[src/rtl/reorder_buffer_pkg.sv]
// reorder_buffer_pkg
//   Shared reorder-buffer definitions: sizing constants, the per-entry record
//   and the live-range test that pipeline registers use to recognise stale
//   instructions after a flush.
package reorder_buffer_pkg;

    localparam int unsigned ROB_DEPTH  = 8;
    localparam int unsigned ROB_ADDR_W = $clog2(ROB_DEPTH);
    localparam int unsigned REG_ADDR_W = 4;
    localparam int unsigned DATA_W     = 8;

    typedef struct packed {
        logic                  busy;
        logic                  done;
        logic                  mispredict;
        logic                  write_dst;
        logic [REG_ADDR_W-1:0] rw_addr;
        logic [DATA_W-1:0]     data;
    } rob_entry_t;

    // Entry idx is live when its distance from head (mod depth) is below count.
    // The subtraction wraps naturally in ROB_ADDR_W bits.
    function automatic logic rob_live(
        input logic [ROB_ADDR_W-1:0] idx,
        input logic [ROB_ADDR_W-1:0] head,
        input logic [ROB_ADDR_W:0]   count
    );
        logic [ROB_ADDR_W-1:0] offset;
        offset = idx - head;
        return ({1'b0, offset} < count);
    endfunction

endpackage

[src/rtl/reorder_buffer.sv]
// reorder_buffer
//   In-order retirement buffer. Dispatch allocates at the tail, completion
//   marks entries done, and the head entry retires to the register-file
//   write port once done. Retiring a mispredicted branch empties the buffer
//   and pulses flush for one cycle.
//
// Ports
//   clk, n_rst                     clock, asynchronous active-low reset
//   alloc_valid/write_dst/rw_addr  dispatch request
//   alloc_ready, alloc_rob_addr    grant and index granted (current tail)
//   cmp_valid/rob_addr/data/mispredict  completion strobe
//   retire_valid/write/addr/data   registered retirement port
//   flush                          registered one-cycle flush
//   range_head, range_count        live window for stale-instruction kill
module reorder_buffer
    import reorder_buffer_pkg::*;
#(
    parameter int unsigned ROB_DEPTH  = reorder_buffer_pkg::ROB_DEPTH,
    parameter int unsigned ROB_ADDR_W = $clog2(ROB_DEPTH),
    parameter int unsigned REG_ADDR_W = reorder_buffer_pkg::REG_ADDR_W,
    parameter int unsigned DATA_W     = reorder_buffer_pkg::DATA_W
) (
    input  logic                  clk,
    input  logic                  n_rst,

    input  logic                  alloc_valid,
    input  logic                  alloc_write_dst,
    input  logic [REG_ADDR_W-1:0] alloc_rw_addr,
    output logic                  alloc_ready,
    output logic [ROB_ADDR_W-1:0] alloc_rob_addr,

    input  logic                  cmp_valid,
    input  logic [ROB_ADDR_W-1:0] cmp_rob_addr,
    input  logic [DATA_W-1:0]     cmp_data,
    input  logic                  cmp_mispredict,

    output logic                  retire_valid,
    output logic                  retire_write,
    output logic [REG_ADDR_W-1:0] retire_addr,
    output logic [DATA_W-1:0]     retire_data,
    output logic                  flush,

    output logic [ROB_ADDR_W-1:0] range_head,
    output logic [ROB_ADDR_W:0]   range_count
);

    localparam logic [ROB_ADDR_W:0] FULL_COUNT = (ROB_ADDR_W+1)'(ROB_DEPTH);
    localparam logic [ROB_ADDR_W:0] PTR_ONE    = (ROB_ADDR_W+1)'(1);

    // Pointers carry one extra wrap bit so full and empty are distinguishable.
    logic [ROB_ADDR_W:0]   head;
    logic [ROB_ADDR_W:0]   tail;
    logic [ROB_ADDR_W:0]   count;
    logic [ROB_ADDR_W-1:0] head_idx;
    logic [ROB_ADDR_W-1:0] tail_idx;

    rob_entry_t entries [ROB_DEPTH];
    rob_entry_t head_entry;

    logic alloc_fire;
    logic cmp_fire;
    logic retire_fire;

    always_comb begin
        count       = tail - head;
        head_idx    = head[ROB_ADDR_W-1:0];
        tail_idx    = tail[ROB_ADDR_W-1:0];
        head_entry  = entries[head_idx];

        alloc_ready    = (count < FULL_COUNT) & ~flush;
        alloc_rob_addr = tail_idx;
        range_head     = head_idx;
        range_count    = count;

        alloc_fire  = alloc_valid & alloc_ready;
        cmp_fire    = cmp_valid & rob_live(cmp_rob_addr, head_idx, count);
        retire_fire = (count != '0) & head_entry.busy & head_entry.done;
    end

    always_ff @(posedge clk or negedge n_rst) begin
        if (!n_rst) begin
            head         <= '0;
            tail         <= '0;
            entries      <= '{default: '0};
            retire_valid <= 1'b0;
            retire_write <= 1'b0;
            retire_addr  <= '0;
            retire_data  <= '0;
            flush        <= 1'b0;
        end else begin
            flush <= 1'b0;

            if (alloc_fire) begin
                entries[tail_idx] <= '{busy: 1'b1, done: 1'b0, mispredict: 1'b0,
                                       write_dst: alloc_write_dst,
                                       rw_addr: alloc_rw_addr, data: '0};
                tail <= tail + PTR_ONE;
            end

            if (cmp_fire) begin
                entries[cmp_rob_addr].done       <= 1'b1;
                entries[cmp_rob_addr].data       <= cmp_data;
                entries[cmp_rob_addr].mispredict <= cmp_mispredict;
            end

            if (retire_fire) begin
                retire_valid <= 1'b1;
                retire_write <= head_entry.write_dst;
                retire_addr  <= head_entry.rw_addr;
                retire_data  <= head_entry.data;
                head         <= head + PTR_ONE;
                entries[head_idx].busy <= 1'b0;
                entries[head_idx].done <= 1'b0;

                // Written after the allocate/complete updates above so the
                // mispredict clean-up wins: any same-cycle allocation or
                // completion is discarded along with the younger entries.
                if (head_entry.mispredict) begin
                    flush <= 1'b1;
                    tail  <= head + PTR_ONE;
                    for (int unsigned i = 0; i < ROB_DEPTH; i++) begin
                        entries[ROB_ADDR_W'(i)].busy <= 1'b0;
                        entries[ROB_ADDR_W'(i)].done <= 1'b0;
                    end
                end
            end else begin
                retire_valid <= 1'b0;
                retire_write <= 1'b0;
            end
        end
    end

endmodule
[config.mk]
export PLATFORM = asap7
export DESIGN_NAME = reorder_buffer
export DESIGN_NICKNAME = d
export VERILOG_FILES = /design/src/rtl/reorder_buffer_pkg.sv /design/src/rtl/reorder_buffer.sv
export SDC_FILE = /design/constraint.sdc
export NUM_CORES = 1
export LEC_CHECK = 0
export BUFFER_PORTS_ARGS = -buffer_cell BUFx2_ASAP7_75t_R
export CORE_ASPECT_RATIO = 1.75
export CORE_UTILIZATION = 50
export CORNER = BC
export CTS_CLUSTER_DIAMETER = 5
export DETAILED_ROUTE_END_ITERATION = 16
export GPL_ROUTABILITY_DRIVEN = 0
export PLACE_DENSITY = 0.65
export SLEW_MARGIN = 20
export SYNTH_ARGS = -nofsm -noshare
export SYNTH_HDL_FRONTEND = slang
export SYNTH_SLANG_ARGS = --single-unit
[constraint.sdc]
# times in ps, capacitances in fF
create_clock -name clk -period 650 [get_ports clk]
set_input_delay 0 -clock clk [delete_from_list [all_inputs] [get_ports clk]]
set_output_delay 0 -clock clk [all_outputs]
set_load 1 [all_outputs]
==> impl_summary.log, run 1 <==
[metrics] run status: complete, but fails checks
[metrics] violations in the final reports: hold timing
[metrics] synthesized area divided by synthesized cell count: 0.152 um^2
[metrics] adder-cell area share of the yosys netlist: 0.00342
[metrics] post-synthesis sequential area ratio: 0.479
[metrics] Synth top cells by count: DFFASRHQNx1_ASAP7_75t_R (151), OA21x2_ASAP7_75t_R (88), AO21x1_ASAP7_75t_R (85)
[metrics] number of different library cells in the post-synthesis netlist: 42
[metrics] total DRC errors in the routed layout: 0
[metrics] share of the synthesized netlist area taken by xor and xnor gates: 0.0189
[metrics] Fill cells: 1231
[metrics] layout overhead on the synthesized area: 17.3%
[metrics] remaining number of nets flagged by the antenna check after routing: 0
[metrics] Worst Path Required: 697 ps
[metrics] buffers inserted during post-CTS setup optimization: 0
[metrics] number of global-route vias before repair: 7977
[metrics] compound-gate portion of the synthesized area: 0.282
[metrics] Die Span X: 13.7 um
[metrics] Final Hold Viols: 2
[metrics] period utilization: 0.714
[metrics] fraction of final layout cells sized beyond drive strength 1: 0.351
[metrics] Cell Area, Synth: 120 um^2
[metrics] Detail Placement HPWL: 1.85 mm
[metrics] largest net degree at the start of global routing: 87
[metrics] initial cell density of the core: 0.508
[metrics] biggest area consumer among synthesized cells: DFFASRHQNx1_ASAP7_75t_R
[metrics] die area: 307 um^2
[metrics] via count: 8622
[metrics] global-route total usage across every layer: 0.116
[metrics] kind of launch point of the worst setup path: register
[metrics] Floorplan Core Area: 235 um^2
[metrics] primary flip-flop cell chosen by synthesis mapping: DFFASRHQNx1_ASAP7_75t_R
[metrics] maximum fanout along the worst path: 21
[metrics] Routed wire per std cell: 2.44 um
[metrics] power consumption: 2390 uW
[metrics] synthesized flop and latch total: 151
[metrics] number of max-capacitance violations reported: 0
[metrics] post-synthesis share of cell area spent on and, or, nand and nor gates: 0.144
[metrics] Tightest Pin Transition: 186 ps
[metrics] DRC marker count from the first detailed-route iteration: 149
[metrics] total number of placement rows: 75
[metrics] share of synthesized registers carrying an async set or reset: 1.00
[metrics] data arrival time at the worst-slack endpoint: 511 ps
[metrics] Port-buffer cells: 46
[metrics] wire length reported by the detailed router: 2.88 mm
[metrics] RSZ-0062 raised after global routing: no
[metrics] number of iterations in the first detailed-routing pass: 4
[metrics] warnings from Yosys: 1
[metrics] WL M2: 908 um
[metrics] count of endpoints failing setup in the final report: 0
[metrics] post-DR vias/cell: 7.31
[metrics] dominant combinational cell family by area after synthesis: compound AO/OA/AOI/OAI gates
[metrics] global-route wire length before repair: 4.43 mm
[metrics] Clock Tree Buf Depth: 2
[metrics] clock slew at reported path FFs: 12 ps
[metrics] chip height: 22.5 um
[metrics] critical path capture point type: register
[metrics] leakage power: 0.0650 uW
[metrics] # H-tree levels: 4
[metrics] final worst hold slack: -0.0942 ps
[metrics] clock sink total: 151
[metrics] final setup TNS: 0 ps
[metrics] clock tree from TritonCTS: done
[metrics] CTS buffer count: 17
[metrics] Boundary Pins: 47
[metrics] most repeated cell in the gate-level netlist after synthesis: DFFASRHQNx1_ASAP7_75t_R
[metrics] length of routed M4 wiring: 227 um
[metrics] # nets final: 1040
[metrics] remaining max-slew budget at the tightest pin: 0.419
[metrics] M3 wire len: 1.67 mm
[metrics] post-route clock skew: 5.36 ps
[metrics] clock period minus worst slack: 464 ps
[metrics] worst setup path class: reg -> reg
[metrics] total power density per cell area: 17000 mW/mm^2
[metrics] Skew-Pair Late Insertion Delay: 66 ps
[metrics] f_max: 2.15 GHz
[metrics] Peak supply drop: 4.56 mV
[metrics] number of cells produced by synthesis: 787
[metrics] GR Overflow Total: 0
[metrics] cells taking the most area after synthesis: DFFASRHQNx1_ASAP7_75t_R (48%), OA21x2_ASAP7_75t_R (7.5%), AO21x1_ASAP7_75t_R (6.2%), OAI21x1_ASAP7_75t_R (4.9%), NAND2x1_ASAP7_75t_R (3.6%)
[metrics] area share of the leading cell type in the synthesized netlist: 0.479
[metrics] clock tree root driver cell: BUFx4_ASAP7_75t_R
[metrics] type of the most critical hold path: in -> async
[metrics] max-slew violation total from the final report: 0
[metrics] Antenna Diode Count: 0
==> critical path, stage by stage, from the launching register on <==
cell                     delay, ps
DFFASRHQNx1_ASAP7_75t_R         95
NOR2x2_ASAP7_75t_R              33
OA211x2_ASAP7_75t_R             36
AO221x1_ASAP7_75t_R             26
XNOR2x1_ASAP7_75t_R             35
INVx3_ASAP7_75t_R               31
OAI21x1_ASAP7_75t_R             62
INVx2_ASAP7_75t_R               50
OA211x2_ASAP7_75t_R             53
AOI21x1_ASAP7_75t_R             11
==> stage by stage <==
step	area, um^2	setup WS, ps	utilization	instances
floorplan	126	288	-	937
global placement	129	207	0.548	1071
detailed placement	129	199	0.548	1071
CTS	140	196	0.596	1180
global route	140	175	0.596	1180
finish	140	186	0.596	1180
==> cells by family (layout without fill, tap and decap cells) <==
| logic type | count (synthesis) | in the layout |
|---|---|---|
| simple gates | 184 | 184 |
| other cells | 1 | 151 |
| buf+inv | 136 | 229 |
| compound gates | 299 | 299 |
| xor+xnor | 14 | 14 |
| flops | 151 | 151 |
| fa+ha+maj | 2 | 2 |
==> per-layer routing <==
metal / part of all wire / GRT usage / up-vias
M7: 0 / 0 / -
M6: 0 / 0 / 0
M5: 0.025 / 0.0315 / 0
M4: 0.079 / 0.0264 / 59
M3: 0.58 / 0.276 / 527
M2: 0.32 / 0.227 / 4983
M1: - / - / 3053
==> worst paths after layout <==
kind / start / depth (start not counted) / endpoint / slack [ps]
setup / recovery: head[1] / 9 / entries[95] / 186
hold / removal: n_rst / 5 / entries[123] / -0.09
setup reg to reg: head[1] / 9 / entries[95] / 186
hold reg to reg: entries[95] / 1 / entries[95] / 41
max in group asynchronous: n_rst / 6 / tail[2] / 593
min in group clk: alloc_valid / 6 / tail[0] / 3
==> flip-flops by register name (all words and copies together) (netlist names) <==
signal / cells
entries: 128
tail: 4
flush: 1
retire_addr: 4
retire_data: 8
retire_write: 1
head: 4
retire_valid: 1
==> timing repair <==
| item | 4_1_cts | 5_1_grt |
|---|---|---|
| hold buffers | 77 | 0 |
| setup endpoints to repair | 0 | 0 |
| endpoints found under the hold margin | 200 | 0 |
==> power by group <==
part / leakage [uW] / switching (uW) / internal, uW / total, uW
Sequential: 0.0177 / 142 / 596 / 738
Clock: 0.00494 / 143 / 208 / 351
Combinational: 0.0424 / 634 / 664 / 1300
==> cells in the final DEF (no fill, tap or decap), types with 8 or more instances in the layout <==
cell type,synthesis,layout
OAI21x1_ASAP7_75t_R,50,50
XNOR2x2_ASAP7_75t_R,8,8
BUFx2_ASAP7_75t_R,46,121
OA211x2_ASAP7_75t_R,20,20
NAND2x1_ASAP7_75t_R,49,49
NOR3x1_ASAP7_75t_R,9,9
OA222x2_ASAP7_75t_R,24,24
BUFx10_ASAP7_75t_R,0,16
OR3x1_ASAP7_75t_R,9,9
OR4x1_ASAP7_75t_R,10,10
DFFASRHQNx1_ASAP7_75t_R,151,151
OA21x2_ASAP7_75t_R,88,88
TIEHIx1_ASAP7_75t_R,1,151
AND4x1_ASAP7_75t_R,9,9
AND3x1_ASAP7_75t_R,27,27
AO21x1_ASAP7_75t_R,85,85
NOR2x1_ASAP7_75t_R,25,25
INVx1_ASAP7_75t_R,64,64
AND2x2_ASAP7_75t_R,38,38
==> layout make-up <==
class / count / area [um^2] / share of cell area
Clock buffer: 24 / 4.71 / 0.0336
Multi-Input combinational cell: 499 / 53.6 / 0.383
Timing Repair Buffer: 128 / 9.52 / 0.0679
Tie cell: 151 / 6.60 / 0.0471
Sequential cell: 151 / 57.2 / 0.408
Clock inverter: 8 / 0.904 / 0.00645
Inverter: 69 / 3.13 / 0.0224
Tap cell: 150 / 4.37 / 0.0312
Note: power is estimated with default switching activity, not from simulation.
==> run 2, diff against run 1 <==
==> constraint.sdc (replaced) <==
# times in ps, capacitances in fF
create_clock -name clk -period 440 [get_ports clk]
set_input_delay 0 -clock clk [delete_from_list [all_inputs] [get_ports clk]]
set_output_delay 0 -clock clk [all_outputs]
set_load 1 [all_outputs]
==> run 2 against run 1 <==
- the run now ends clean
- maximum frequency is 15% higher
- first-iteration DRC count up 40%
- power increased by 48%
- utilization hardly changed
- non-clock buffer count up 3
- critical endpoint is now entries[5]
==> impl_summary.log, run 2 (synthesis gave the netlist of run 1 again) <==
[metrics] run status: finished, final reports clean
[metrics] # nets final: 1043
[metrics] # H-tree levels: 4
[metrics] number of global-route vias before repair: 7991
[metrics] layout overhead on the synthesized area: 17.2%
[metrics] Peak supply drop: 8.26 mV
[metrics] Floorplan Core Area: 235 um^2
[metrics] Fill cells: 1239
[metrics] CTS buffer count: 17
[metrics] maximum fanout along the worst path: 19
[metrics] total power density per cell area: 25200 mW/mm^2
[metrics] reg2reg path depth: 10
[metrics] post-route clock skew: 4.52 ps
[metrics] area taken by multi-input logic gates: 53.6 um^2
[metrics] via count: 8712
[metrics] final setup TNS: 0 ps
[metrics] Die Span X: 13.7 um
[metrics] total DRC errors in the routed layout: 0
[metrics] clock slew at reported path FFs: 12 ps
[metrics] largest register by flop count: entries
[metrics] kind of launch point of the worst setup path: register
[metrics] post-DR vias/cell: 7.36
[metrics] wire length reported by the detailed router: 2.93 mm
[metrics] power consumption: 3530 uW
[metrics] data arrival time at the worst-slack endpoint: 464 ps
[metrics] Detail Placement HPWL: 1.85 mm
[metrics] f_max: 2.47 GHz
[metrics] number of iterations in the first detailed-routing pass: 4
[metrics] worst flop-to-flop path startpoint: head[1]
[metrics] number of max-capacitance violations reported: 0
[metrics] critical path capture point type: register
[metrics] clock tree from TritonCTS: done
[metrics] count of endpoints failing setup in the final report: 0
[metrics] period utilization: 0.919
[metrics] highest-count cells in the layout ignoring fill and taps: DFFASRHQNx1_ASAP7_75t_R (151), TIEHIx1_ASAP7_75t_R (151), BUFx2_ASAP7_75t_R (125), OA21x2_ASAP7_75t_R (88), AO21x1_ASAP7_75t_R (85)
[metrics] fraction of final layout cells sized beyond drive strength 1: 0.353
[metrics] global-route total usage across every layer: 0.119
[metrics] max FFs per register: 128
[metrics] clock period minus worst slack: 404 ps
[metrics] max-slew violation total from the final report: 0
[metrics] Port-buffer cells: 46
[metrics] clock tree root driver cell: BUFx4_ASAP7_75t_R
[metrics] type of the most critical hold path: in -> async
[metrics] Routed wire per std cell: 2.48 um
[metrics] RSZ-0062 raised after global routing: no
[metrics] largest net degree at the start of global routing: 76
[metrics] total number of placement rows: 75
[metrics] global-route wire length before repair: 4.53 mm
[metrics] remaining number of nets flagged by the antenna check after routing: 0
[metrics] leakage power: 0.0652 uW
[metrics] Final Hold Viols: 0
[metrics] GR Overflow Total: 0
[metrics] Critical R2R Capture: entries[5]
[metrics] die area: 307 um^2
[metrics] chip height: 22.5 um
[metrics] Top Registers: entries (128), retire_data (8)
[metrics] Boundary Pins: 47
[metrics] remaining max-slew budget at the tightest pin: 0.441
[metrics] storage element area: 57.2 um^2
[metrics] clock sink total: 151
[metrics] Worst Path Required: 499 ps
[metrics] slack of the worst reg-to-reg path: 36 ps
[metrics] Clock Tree Buf Depth: 2
[metrics] worst setup path class: reg -> reg
[metrics] Antenna Diode Count: 0
[metrics] initial cell density of the core: 0.508
[metrics] DRC marker count from the first detailed-route iteration: 209
[metrics] Tightest Pin Transition: 179 ps
[metrics] Skew-Pair Late Insertion Delay: 65 ps
==> run 2: cell types whose count changed in the layout (fill, tap and decap cells not counted), sizes merged <==
cell	previous run	this run
BUF	152	158
CKINVDC	1	0
INV	76	74
==> run 2: worst max path at each step <==
| stage | to | start | slack, ps | cells past startpoint |
|---|---|---|---|---|
| after floorplan | entries[77] | head[0] | 78 | 15 |
| after global placement | entries[95] | head[1] | 58 | 10 |
| after detailed placement | entries[95] | head[1] | 55 | 10 |
| after CTS | entries[5] | head[1] | 42 | 10 |
| after global routing | entries[5] | head[1] | 26 | 10 |
| final | entries[5] | head[1] | 36 | 10 |
==> run 2: metrics by stage <==
stage / hold WS (ps) / area (um^2) / setup WS (ps) / util / std cells
floorplan: -16.9 / 126 / 78.2 / - / 937
global placement: 24.2 / 129 / 57.9 / 0.549 / 1074
detailed placement: 24.2 / 129 / 55.2 / 0.549 / 1074
CTS: 2.91 / 140 / 41.7 / 0.596 / 1183
global route: 4.73 / 140 / 25.6 / 0.596 / 1183
finish: 5.01 / 140 / 35.7 / 0.596 / 1183
==> run 2: cell type report <==
class / instances / area share
Timing Repair Buffer: 131 / 0.0702
Multi-Input combinational cell: 499 / 0.383
Tap cell: 150 / 0.0312
Clock inverter: 5 / 0.00281
Clock buffer: 27 / 0.0349
Tie cell: 151 / 0.0471
Sequential cell: 151 / 0.409
Inverter: 69 / 0.0224
==> run 2: power by group <==
part | switching (uW) | internal (uW) | leakage (uW)
Clock | 202 | 308 | 0.00480
Combinational | 947 | 985 | 0.0427
Sequential | 205 | 880 | 0.0177
==> run 2: worst max-delay path: stages, from the launching register on <==
cell and delay, ps:
DFFASRHQNx1_ASAP7_75t_R 77, INVx2_ASAP7_75t_R 30, FAx1_ASAP7_75t_R 28, XNOR2x2_ASAP7_75t_R 26
XNOR2x2_ASAP7_75t_R 32, OR2x2_ASAP7_75t_R 21, NAND3x1_ASAP7_75t_R 30, AO22x1_ASAP7_75t_R 82
NOR3x1_ASAP7_75t_R 32, AO21x1_ASAP7_75t_R 20, BUFx2_ASAP7_75t_R 14
==> run 2: routing by layer <==
metal	part of all wire	global-route usage	wire [um]
M5	0.027	0.0314	80
M3	0.57	0.280	1680
M2	0.32	0.235	928
M6	0	0	0
M7	0	0	0
M4	0.082	0.0290	239
==> run 2: repair_timing <==
| action | in CTS | in global routing |
|---|---|---|
| endpoints found under the hold margin | 189 | 0 |
| hold buffers | 77 | 0 |
| setup buffers | 0 | 0 |
